## src/rtl/dmem_arbiter.sv

```systemverilog
// dmem_arbiter: round-robin arbiter and IDLE/ACCESS/RESP sequencer that shares
// a word-wide, byte-addressed data memory between two load/store requesters.
module dmem_arbiter #(
   parameter int ADDR_W = 6,
   parameter int DATA_W = 32
) (
   input  logic              clk,
   input  logic              reset,
   input  logic              req0,
   input  logic              req1,
   input  logic              we0,
   input  logic              we1,
   input  logic [ADDR_W-1:0] addr0,
   input  logic [ADDR_W-1:0] addr1,
   input  logic [DATA_W-1:0] wdata0,
   input  logic [DATA_W-1:0] wdata1,
   output logic              gnt0,
   output logic              gnt1,
   output logic              rvalid0,
   output logic              rvalid1,
   output logic [DATA_W-1:0] rdata,
   output logic              rerr,
   output logic [ADDR_W-1:0] mem_addr,
   output logic [DATA_W-1:0] mem_wdata,
   output logic              mem_read,
   output logic              mem_write,
   input  logic [DATA_W-1:0] mem_rdata
);

   typedef enum logic [1:0] {
      S_IDLE   = 2'd0,
      S_ACCESS = 2'd1,
      S_RESP   = 2'd2
   } state_t;

   state_t              state_q, state_d;
   logic                last_q, last_d;
   logic                owner_q, owner_d;
   logic                we_q, we_d;
   logic [ADDR_W-1:0]   addr_q, addr_d;
   logic [DATA_W-1:0]   wdata_q, wdata_d;
   logic [DATA_W-1:0]   rdata_q, rdata_d;
   logic                err_q, err_d;

   logic                pick1_s;
   logic                aligned_s;

   // Port 1 wins when it is the only requester, or on a tie when port 0 went last.
   assign pick1_s   = req1 & (~req0 | ~last_q);
   assign aligned_s = (addr_q[1:0] == 2'b00);

   // State and operand registers; reset returns to IDLE with port 0 favoured.
   always_ff @(posedge clk or posedge reset) begin
      if (reset) begin
         state_q <= S_IDLE;
         last_q  <= 1'b1;
         owner_q <= 1'b0;
         we_q    <= 1'b0;
         addr_q  <= {ADDR_W{1'b0}};
         wdata_q <= {DATA_W{1'b0}};
         rdata_q <= {DATA_W{1'b0}};
         err_q   <= 1'b0;
      end else begin
         state_q <= state_d;
         last_q  <= last_d;
         owner_q <= owner_d;
         we_q    <= we_d;
         addr_q  <= addr_d;
         wdata_q <= wdata_d;
         rdata_q <= rdata_d;
         err_q   <= err_d;
      end
   end

   // Next-state, grant, memory-pin and response decode; every output defaults to 0.
   always_comb begin
      state_d   = state_q;
      last_d    = last_q;
      owner_d   = owner_q;
      we_d      = we_q;
      addr_d    = addr_q;
      wdata_d   = wdata_q;
      rdata_d   = rdata_q;
      err_d     = err_q;
      gnt0      = 1'b0;
      gnt1      = 1'b0;
      rvalid0   = 1'b0;
      rvalid1   = 1'b0;
      rdata     = {DATA_W{1'b0}};
      rerr      = 1'b0;
      mem_addr  = {ADDR_W{1'b0}};
      mem_wdata = {DATA_W{1'b0}};
      mem_read  = 1'b0;
      mem_write = 1'b0;
      case (state_q)
         S_IDLE: begin
            if (req0 | req1) begin
               gnt0    = ~pick1_s;
               gnt1    = pick1_s;
               owner_d = pick1_s;
               last_d  = pick1_s;
               we_d    = pick1_s ? we1    : we0;
               addr_d  = pick1_s ? addr1  : addr0;
               wdata_d = pick1_s ? wdata1 : wdata0;
               state_d = S_ACCESS;
            end else begin
               state_d = S_IDLE;
            end
         end
         S_ACCESS: begin
            if (aligned_s) begin
               mem_addr  = addr_q;
               mem_wdata = wdata_q;
               mem_read  = ~we_q;
               mem_write = we_q;
               rdata_d   = we_q ? {DATA_W{1'b0}} : mem_rdata;
               err_d     = 1'b0;
            end else begin
               // Misaligned: leave the memory untouched and flag the error.
               rdata_d   = {DATA_W{1'b0}};
               err_d     = 1'b1;
            end
            state_d = S_RESP;
         end
         S_RESP: begin
            rvalid0 = ~owner_q;
            rvalid1 = owner_q;
            rdata   = rdata_q;
            rerr    = err_q;
            state_d = S_IDLE;
         end
         default: begin
            state_d = S_IDLE;
         end
      endcase
   end

endmodule

```

## config.mk

```make
export PLATFORM = asap7
export DESIGN_NAME = dmem_arbiter
export DESIGN_NICKNAME = d
export VERILOG_FILES = /design/src/rtl/dmem_arbiter.sv
export SDC_FILE = /design/constraint.sdc
export NUM_CORES = 1
export LEC_CHECK = 0
export BUFFER_PORTS_ARGS = -buffer_cell BUFx3_ASAP7_75t_R
export CORE_ASPECT_RATIO = 2
export CORE_MARGIN = 1.5
export CORE_UTILIZATION = 41
export CORNER = BC
export CTS_BUF_LIST = BUFx4_ASAP7_75t_R BUFx8_ASAP7_75t_R
export DETAILED_ROUTE_END_ITERATION = 10
export PLACE_DENSITY_LB_ADDON = 0.15
export SYNTH_ARGS = -nofsm -noshare
export SYNTH_HDL_FRONTEND = slang
export SYNTH_SLANG_ARGS = --single-unit
export TNS_END_PERCENT = 100
```

## constraint.sdc

```tcl
# times in ps, capacitances in fF
create_clock -name clk -period 275 [get_ports clk]
set_input_delay 13.75 -clock clk [delete_from_list [all_inputs] [get_ports clk]]
set_output_delay 13.75 -clock clk [all_outputs]
set_load 2 [all_outputs]
```

==> results of run 1 <==
## path summary, 6_finish.rpt
path,endpoint,slack [ps],cells after the start
max,mem_wdata[3],18,5
min,rdata_q[23],3,4
max reg2reg,wdata_q[25],48,4
min reg2reg,err_q,40,1
max in group asynchronous,wdata_q[19],197,4
min in group asynchronous,wdata_q[1],4,3
## sequential cells by signal, indices dropped and copies added (netlist names)
name	count
state_q	2
rdata_q	32
last_q	1
owner_q	1
wdata_q	32
we_q	1
addr_q	6
err_q	1
## cells in the mapped netlist (all sizes together)
library cell / number
OA211: 2
AO21: 2
INV: 81
AOI21: 1
AND3: 35
AO222: 39
NAND2: 1
OAI21: 1
AND4: 1
AND2: 39
DFFASRHQN: 76
BUF: 35
TIEHI: 1
AO32: 32
TIELO: 1
## metrics by stage
| stage | hold WS [ps] | setup WS [ps] | total power (uW) | cells | utilization |
|---|---|---|---|---|---|
| final | 2.59 | 18.1 | 2290 | 939 | 0.719 |
| after floorplan | 19.1 | 61.4 | 1620 | 423 | - |
| after detailed placement | 30.2 | 74.9 | 1800 | 702 | 0.580 |
| after CTS | -20.1 | 30.8 | 2220 | 862 | 0.675 |
| after global placement | 29.9 | 77.8 | 1790 | 702 | 0.580 |
| after global routing | 0.0475 | 9.57 | 2360 | 939 | 0.719 |
## worst max-delay path: stages (launching register included)
cell         delay, ps
DFFASRHQNx1         49
INVx1               14
AND4x1              27
BUFx3               35
AND2x2              28
BUFx3               14
## placed cells by master (no fill, tap or decap), drive strengths merged
master     synthesis  routed
AND2              39      39
AND3              35      35
AND4               1       1
AO21               2       2
AO222             39      39
AO32              32      32
AOI21              1       1
BUF               35     429
DFFASRHQN         76      76
INV               81      85
NAND2              1       1
OA211              2       2
OAI21              1       1
TIEHI              1      76
TIELO              1       2
## per-layer routing
layer  routed length, microns  share of wire  GRT usage  up-vias
M2                        500           0.29      0.153     2973
M6                          0              0          0        0
M7                          0              0          0        -
M4                        210           0.12     0.0450      117
M1                          -              -          -     2083
M3                        875           0.51      0.186      452
M5                        124          0.073     0.0492        0
## cell type report
| cell class | instances | area, sq um |
|---|---|---|
| inverters | 81 | 3.56 |
| tie cells | 78 | 3.41 |
| well taps | 118 | 3.44 |
| clock inverters | 4 | 0.262 |
| multi-input cells | 153 | 17.9 |
| fillers | 628 | 36.0 |
| clock buffers | 12 | 1.44 |
| repair buffers | 417 | 33.3 |
| flip-flops and latches | 76 | 28.8 |
## cells by family after synthesis
kind of cell / after synthesis
compound gates: 77
buf+inv: 116
flops: 76
simple gates: 76
other cells: 2
## power breakdown
part           internal (uW)  total [uW]  switching [uW]
clock                    133         280             147
sequential               699         784            85.4
combinational            655        1230             571
## timing repair
action                    in CTS  in global routing
hold buffers                 144                 77
hold endpoints to repair     108                 72
gates resized for setup        0                  0
==> impl_metrics.yaml, run 1 <==
placed_design:
  portBuffers: 188
  hpwl_microns: 1110
  placed_cell_area_sq_um: 74.3
  gp_congestion: 0.543
power_and_ir_drop:
  power.density_nw_per_um2: 24900
  max-vdd-ir-drop_uv: 6420
  power.leakage_uw: 0.0469
outcome:
  outcome: "finished clean"
floorplanning:
  dieHeight_microns: 19.2
  die_w_microns: 11.1
  rows: 59
  io_pins: 191
  initial_core_util: 0.417
  dieArea_sq_um: 212
  core_area_sq_um: 128
sta:
  fin_tns_setup_ps: 0
  fin_skew_ps: 2.64
  max_slew_margin: 0.501
  period_minus_slack_ps: 257
  setup_viol: 0
  tightest_slew_ps: 160
  slew_violations: 0
  rsz0062_at_grt: "false"
  fmax_mhz: 3890
  finalHoldViolations: 0
  post-route-period-util: 0.934
synthesis:
  seq_area_frac_synth: 0.539
  synth_compound_area_frac: 0.209
  synth_cell_types: 19
  yosysWarnings: 1
  synthSimpleGateAreaFrac: 0.126
  synth_seq_cells: 76
  ys_top_cells_by_area: "DFFASRHQNx1, AO222x2, AO32x1"
  synth-xor-area-share: 0
  synth.top_cell.area_share: 0.539
  avgSynthCellArea_sq_um: 0.154
  synth_comb_area_leader: "compound AO/OA/AOI/OAI gates"
  yosys.area.top_type: "DFFASRHQNx1"
  syn_inst: 347
  synth_fa_ha_area_frac: 0
  synth_area_sq_um: 53.5
routing:
  wirelength_microns: 1710
  wl_per_cell_microns: 1.82
  drc_errors: 0
  via_count: 5625
  firstDrtPassIters: 4
  ant_nets: 0
  drt_iter0_drc: 98
  via_per_inst: 5.99
finish:
  design_area_sq_um: 92.2
  layout.nets: 930
  antenna_cells: 0
  drive_gt1_frac: 0.626
  area_delta_synth_final_pct: 72.3
global_routing:
  grt_remaining_overflow: 0
  grt_pass1_vias: 5083
  grt_start_max_net_pins: 55
  grt_util_all_layers: 0.0883
  grt_pass1_wl_microns: 2430
clock_tree:
  clk_pin_slew_ps: 19
  postCtsSetupBuffers: 0
  cts.sinks: 76
  cts_buffer_depth: 2
  cts_max_level: 3
  root_buffer: "BUFx4"
  clk_latency_ps: 46
  numCtsBuffers: 9
  cts_tree: "done"
setup_path:
  critPathMaxFanout: 54
  crit_type: "reg -> out"
  required_ps: 261
  cp-start-kind: "register"
  cp.arrival_ps: 243
  r2r_start: "state_q[1]"
  endpoint_kind: "output pin"
  crit_start: "state_q[0]"
run:
  cap_violations: 0
hold_path:
  min_path_type: "in -> reg"
  hold_path_startpoint: "mem_rdata[23]"
(Power assumes the default switching activity.)
==> run 2, diff against run 1 <==
--- a/config.mk
+++ b/config.mk
@@ -5,13 +5,13 @@
 export SDC_FILE = /design/constraint.sdc
 export NUM_CORES = 1
 export LEC_CHECK = 0
-export BUFFER_PORTS_ARGS = -buffer_cell BUFx3_ASAP7_75t_R
 export CORE_ASPECT_RATIO = 2
 export CORE_MARGIN = 1.5
 export CORE_UTILIZATION = 41
 export CORNER = BC
 export CTS_BUF_LIST = BUFx4_ASAP7_75t_R BUFx8_ASAP7_75t_R
 export DETAILED_ROUTE_END_ITERATION = 10
+export DONT_BUFFER_PORTS = 1
 export PLACE_DENSITY_LB_ADDON = 0.15
 export SYNTH_ARGS = -nofsm -noshare
 export SYNTH_HDL_FRONTEND = slang
==> run 2 against run 1 <==
Cell area decreased by 17%. Clock-buffer cell count down 2. Fmax is 9.1% higher. Clock power is 14% lower. Sequential share of layout area up 6.4 points. The run now ends with hold timing unresolved. Highest routed layer unchanged.
==> impl_metrics.yaml, run 2 (synthesis results as in run 1) <==
outcome:
  outcome: "finished with violations"
  violations: "hold timing"
routing:
  drt_iter0_drc: 167
  firstDrtPassIters: 4
  wl_per_cell_microns: 2.01
  via_count: 4691
  ant_nets: 0
  via_per_inst: 6.14
  drc_errors: 0
  wirelength_microns: 1540
power_and_ir_drop:
  max-vdd-ir-drop_uv: 6230
  pwr-share-comb: 0.557
  p_seq_frac: 0.339
  switching_share: 0.354
  intPower_uw: 1490
  p_switching_uw: 818
  clkPwrFrac: 0.104
  power.density_nw_per_um2: 30200
  power.leakage_uw: 0.0329
finish:
  drive_gt1_frac: 0.525
  stdcell_count: 764
  area_delta_synth_final_pct: 42.9
  antenna_cells: 0
  layout.nets: 757
  final_cell_mix: "BUFx2, INVx1, DFFASRHQNx1, TIEHIx1, AO222x2"
  top_regs: "rdata_q: 32 flops, wdata_q: 32 flops, addr_q: 6 flops"
  layout_commonest_cell: "BUFx2"
floorplanning:
  io_pins: 191
  rows: 59
  core_area_sq_um: 128
  die_w_microns: 11.1
  dieHeight_microns: 19.2
  initial_core_util: 0.417
  dieArea_sq_um: 212
clock_tree:
  clk_pin_slew_ps: 17
  root_buffer: "BUFx4"
  numCtsBuffers: 9
  cts_tree: "done"
  post_cts_resize_count: 0
  cts_buffer_depth: 2
  clk_latency_ps: 46
  cts_max_level: 3
  cts.sinks: 76
sta:
  max_slew_margin: 0.509
  period_minus_slack_ps: 235
  slew_violations: 0
  fin_tns_setup_ps: 0
  post-route-period-util: 0.856
  setup_viol: 0
  finalHoldViolations: 15
  fmax_mhz: 4250
  fin_skew_ps: 2.75
  rsz0062_at_grt: "false"
  fin_hold_ws_ps: -15.4
  tightest_slew_ps: 157
setup_path:
  crit_path_max_incr_delay_ps: 53
  cp_slowest_cell: "DFFASRHQNx1"
  critPathBufInv: 2
  r2r_setup_slack_ps: 40
  critPathMaxFanout: 18
  cp-start-kind: "register"
  crit_type: "reg -> out"
  cp.arrival_ps: 222
  cp_cell_sequence: "INVx1, BUFx3, AND3x1"
  required_ps: 261
  endpoint_kind: "output pin"
  critical_path.top_delay_family: "buffers and inverters"
run:
  cap_violations: 0
placed_design:
  portBuffers: 0
  dp_cells: 514
  hpwl_microns: 1030
  gp_congestion: 0.544
global_routing:
  grt_start_max_net_pins: 54
  grt_pass1_vias: 4230
  grt_pass1_wl_microns: 2160
  grt_remaining_overflow: 0
  grt_util_all_layers: 0.0792
hold_path:
  min_path_type: "in -> reg"
[run 2: changes by cell type in the layout (fill, tap and decap cells not counted), sizes merged]
| cell | change |
|---|---|
| BUF | -175 |
[run 2: area by class of cell]
class	instances	area, sq um
clock buffers	10	1.02
clock inverters	4	0.335
fillers	682	51.8
inverters	81	3.56
multi-input cells	153	17.9
flip-flops and latches	76	28.8
well taps	118	3.44
tie cells	78	3.41
repair buffers	244	17.9
[run 2: final timing paths]
| check | from | endpoint | cells after the start |
|---|---|---|---|
| min reg2reg | err_q | err_q | 1 |
| max | state_q[1] | rvalid0 | 3 |
| max reg2reg | state_q[1] | wdata_q[25] | 5 |
| max in group asynchronous | reset | last_q | 4 |
| min in group asynchronous | reset | rdata_q[19] | 4 |
| min | wdata0[17] | wdata_q[17] | 2 |
[run 2: repair_timing]
item	CTS	global route
setup buffers	0	0
hold endpoints to repair	90	71
hold buffers	107	129
[run 2: layer usage]
metal  wire length [microns]  vias to the layer above  part of all wire  global-route usage
M1                         -                     1735                 -                   -
M2                       455                     2461              0.30               0.143
M3                       785                      383              0.51               0.159
M4                       167                      112              0.11              0.0410
M5                       127                        0             0.083              0.0463
M6                         0                        0                 0                   0
M7                         0                        -                 0                   0
[run 2: power groups by stage]
stage / Combinational [uW] / Clock [uW] / Sequential (uW)
6_report: 1290 / 240 / 783
5_1_grt: 1350 / 255 / 793
4_1_cts: 1050 / 245 / 783
3_5_place_dp: 850 / 0 / 795
3_3_place_gp: 840 / 0 / 792
2_1_floorplan: 839 / 0 / 778
[run 2: stage by stage]
stage	utilization	setup slack (ps)	area, sq um	power (uW)
after floorplan	-	61.4	56.8	1620
after global placement	0.451	72.8	57.8	1630
after detailed placement	0.451	71.6	57.8	1640
after CTS	0.523	39.2	67.0	2080
after global routing	0.596	29.8	76.4	2390
final	0.596	39.6	76.4	2310
==> run 3, diff against run 2 <==
--- a/config.mk
+++ b/config.mk
@@ -5,6 +5,7 @@
 export SDC_FILE = /design/constraint.sdc
 export NUM_CORES = 1
 export LEC_CHECK = 0
+export CAP_MARGIN = 5
 export CORE_ASPECT_RATIO = 2
 export CORE_MARGIN = 1.5
 export CORE_UTILIZATION = 41
==> constraint.sdc (replaced) <==
# times in ps, capacitances in fF
create_clock -name clk -period 260 [get_ports clk]
set_input_delay 13 -clock clk [delete_from_list [all_inputs] [get_ports clk]]
set_output_delay 13 -clock clk [all_outputs]
set_load 2 [all_outputs]
==> run 3 against run 2 <==
Combinational power grew 5%. The run still ends with hold timing unresolved. Clock skew shrank 0.067 ps. Clock power grew 9.2%. Total power grew 5.6%. Setup slack lost 12 ps. Critical path type is now reg -> reg. Sequential share of layout area shrank 0.11 points. Global-route usage is essentially flat. Die area is the same. Cell count grew 0.13%.
==> impl_metrics.yaml, run 3 (synthesis results as in run 1) <==
finish:
  stdcell_count: 765
  area_delta_synth_final_pct: 43.3
  top_regs: "rdata_q: 32 flops, wdata_q: 32 flops, addr_q: 6 flops"
  layout.nets: 757
  drive_gt1_frac: 0.526
  register_area_sq_um: 28.8
  fin_util: 0.598
  layout_commonest_cell: "BUFx2"
  antenna_cells: 0
  multiInputGateArea_sq_um: 17.9
  final_cell_mix: "BUFx2, INVx1, DFFASRHQNx1, TIEHIx1, AO222x2"
  design_area_sq_um: 76.6
  fillCellCount: 645
clock_tree:
  numCtsBuffers: 9
  clk_latency_ps: 46
  cts.sinks: 76
  cts_tree: "done"
  root_buffer: "BUFx4"
  cts_max_level: 3
  cts_buffer_depth: 2
  clk_pin_slew_ps: 17
  post_cts_resize_count: 0
hold_path:
  min_path_type: "in -> reg"
  hold_path_startpoint: "wdata0[19]"
  min_to: "wdata_q[19]"
  holdPathStages: 2
sta:
  fin_skew_ps: 2.68
  slew_violations: 0
  max_slew_margin: 0.523
  fin_tns_setup_ps: 0
  rsz0062_at_grt: "false"
  finalHoldViolations: 13
  fmax_mhz: 4310
  post-route-period-util: 0.893
  tightest_slew_ps: 153
  fin_hold_ws_ps: -16.4
  setup_viol: 0
  period_minus_slack_ps: 232
floorplanning:
  io_pins: 191
  dieArea_sq_um: 212
  rows: 59
  initial_core_util: 0.417
  die_w_microns: 11.1
  core_area_sq_um: 128
  dieHeight_microns: 19.2
routing:
  wl_m2_microns: 448
  wl_per_cell_microns: 1.92
  drt_iter0_drc: 173
  drc_errors: 0
  wirelength_microns: 1470
  firstDrtPassIters: 4
  m4_length_microns: 167
  routed-wl-m3_microns: 734
  via_per_inst: 6.08
  via_count: 4654
  ant_nets: 0
setup_path:
  endpoint_kind: "register"
  cp_cell_sequence: "AND2x4, OA211x2, AO222x2, BUFx2, BUFx2"
  reg2reg_depth: 5
  required_ps: 304
  cp_common_cell: "BUFx2"
  cp.arrival_ps: 276
  critical_path.top_delay_family: "compound AO/OA/AOI/OAI gates"
  critPathBufInv: 2
  crit_path_max_incr_delay_ps: 68
  worstReg2RegEnd: "wdata_q[28]"
  critPathMaxFanout: 42
  cp_slowest_cell: "OA211x2"
  r2r_setup_slack_ps: 28
  r2r_start: "state_q[1]"
  crit_type: "reg -> reg"
  cp-start-kind: "register"
placed_design:
  portBuffers: 0
  dp_cells: 515
  placed_cell_area_sq_um: 58.0
  hpwl_microns: 1040
  gp_congestion: 0.539
run:
  cap_violations: 0
power_and_ir_drop:
  max-vdd-ir-drop_uv: 6520
  power.leakage_uw: 0.0331
  power.density_nw_per_um2: 31800
outcome:
  violations: "hold timing"
  outcome: "finished with violations"
global_routing:
  grt_pass1_wl_microns: 2130
  grt_pass1_vias: 4089
  grt_util_all_layers: 0.0790
  grt_remaining_overflow: 0
  grt_start_max_net_pins: 43
## run 3: cell types whose count changed in the layout (fill, tap and decap cells not counted)
| cell | change |
|---|---|
| BUFx2 | -1 |
| BUFx3 | -1 |
| BUFx6f | +2 |
| BUFx4 | +1 |
| INVx4 | -1 |
| INVx3 | +1 |
## run 3: metal layers
metal  vias up  track usage  part of all wire
M1        1736            -                 -
M2        2434        0.145              0.30
M3         371        0.160              0.50
M4         113       0.0421              0.11
M5           0       0.0427             0.083
M6           0            0                 0
M7           -            0                 0
## run 3: final cells by class
type                    instances  area share
clock buffers                  11      0.0147
clock inverters                 4     0.00419
inverters                      81      0.0464
multi-input cells             153       0.234
flip-flops and latches         76       0.376
well taps                     118      0.0449
tie cells                      78      0.0445
repair buffers                244       0.235
## run 3: report_power, final
group          leakage, uW  internal, uW  total, uW  switching (uW)
combinational       0.0236           733       1350             617
clock              0.00107           110        262             152
sequential         0.00840           740        825            85.4
## run 3: timing repair
item	4_1_cts	5_1_grt
setup buffers	0	0
hold endpoints to repair	91	71
hold buffers	107	128
## run 3: how the worst max path moves through the flow
stage | start | end | slack, ps | cells after the start
2_1_floorplan | reset | last_q | 47 | 1
3_3_place_gp | state_q[1] | wdata_q[28] | 58 | 3
3_5_place_dp | state_q[1] | wdata_q[26] | 57 | 3
4_1_cts | state_q[1] | wdata_q[29] | 43 | 4
5_1_grt | state_q[1] | wdata_q[25] | 20 | 5
6_report | state_q[1] | wdata_q[28] | 28 | 5
## run 3: through the flow
stage	total power, uW	worst slack [ps]
finish	2440	27.9
CTS	2210	42.9
floorplan	1710	47.1
global placement	1730	57.6
global route	2530	19.8
detailed placement	1740	57.5
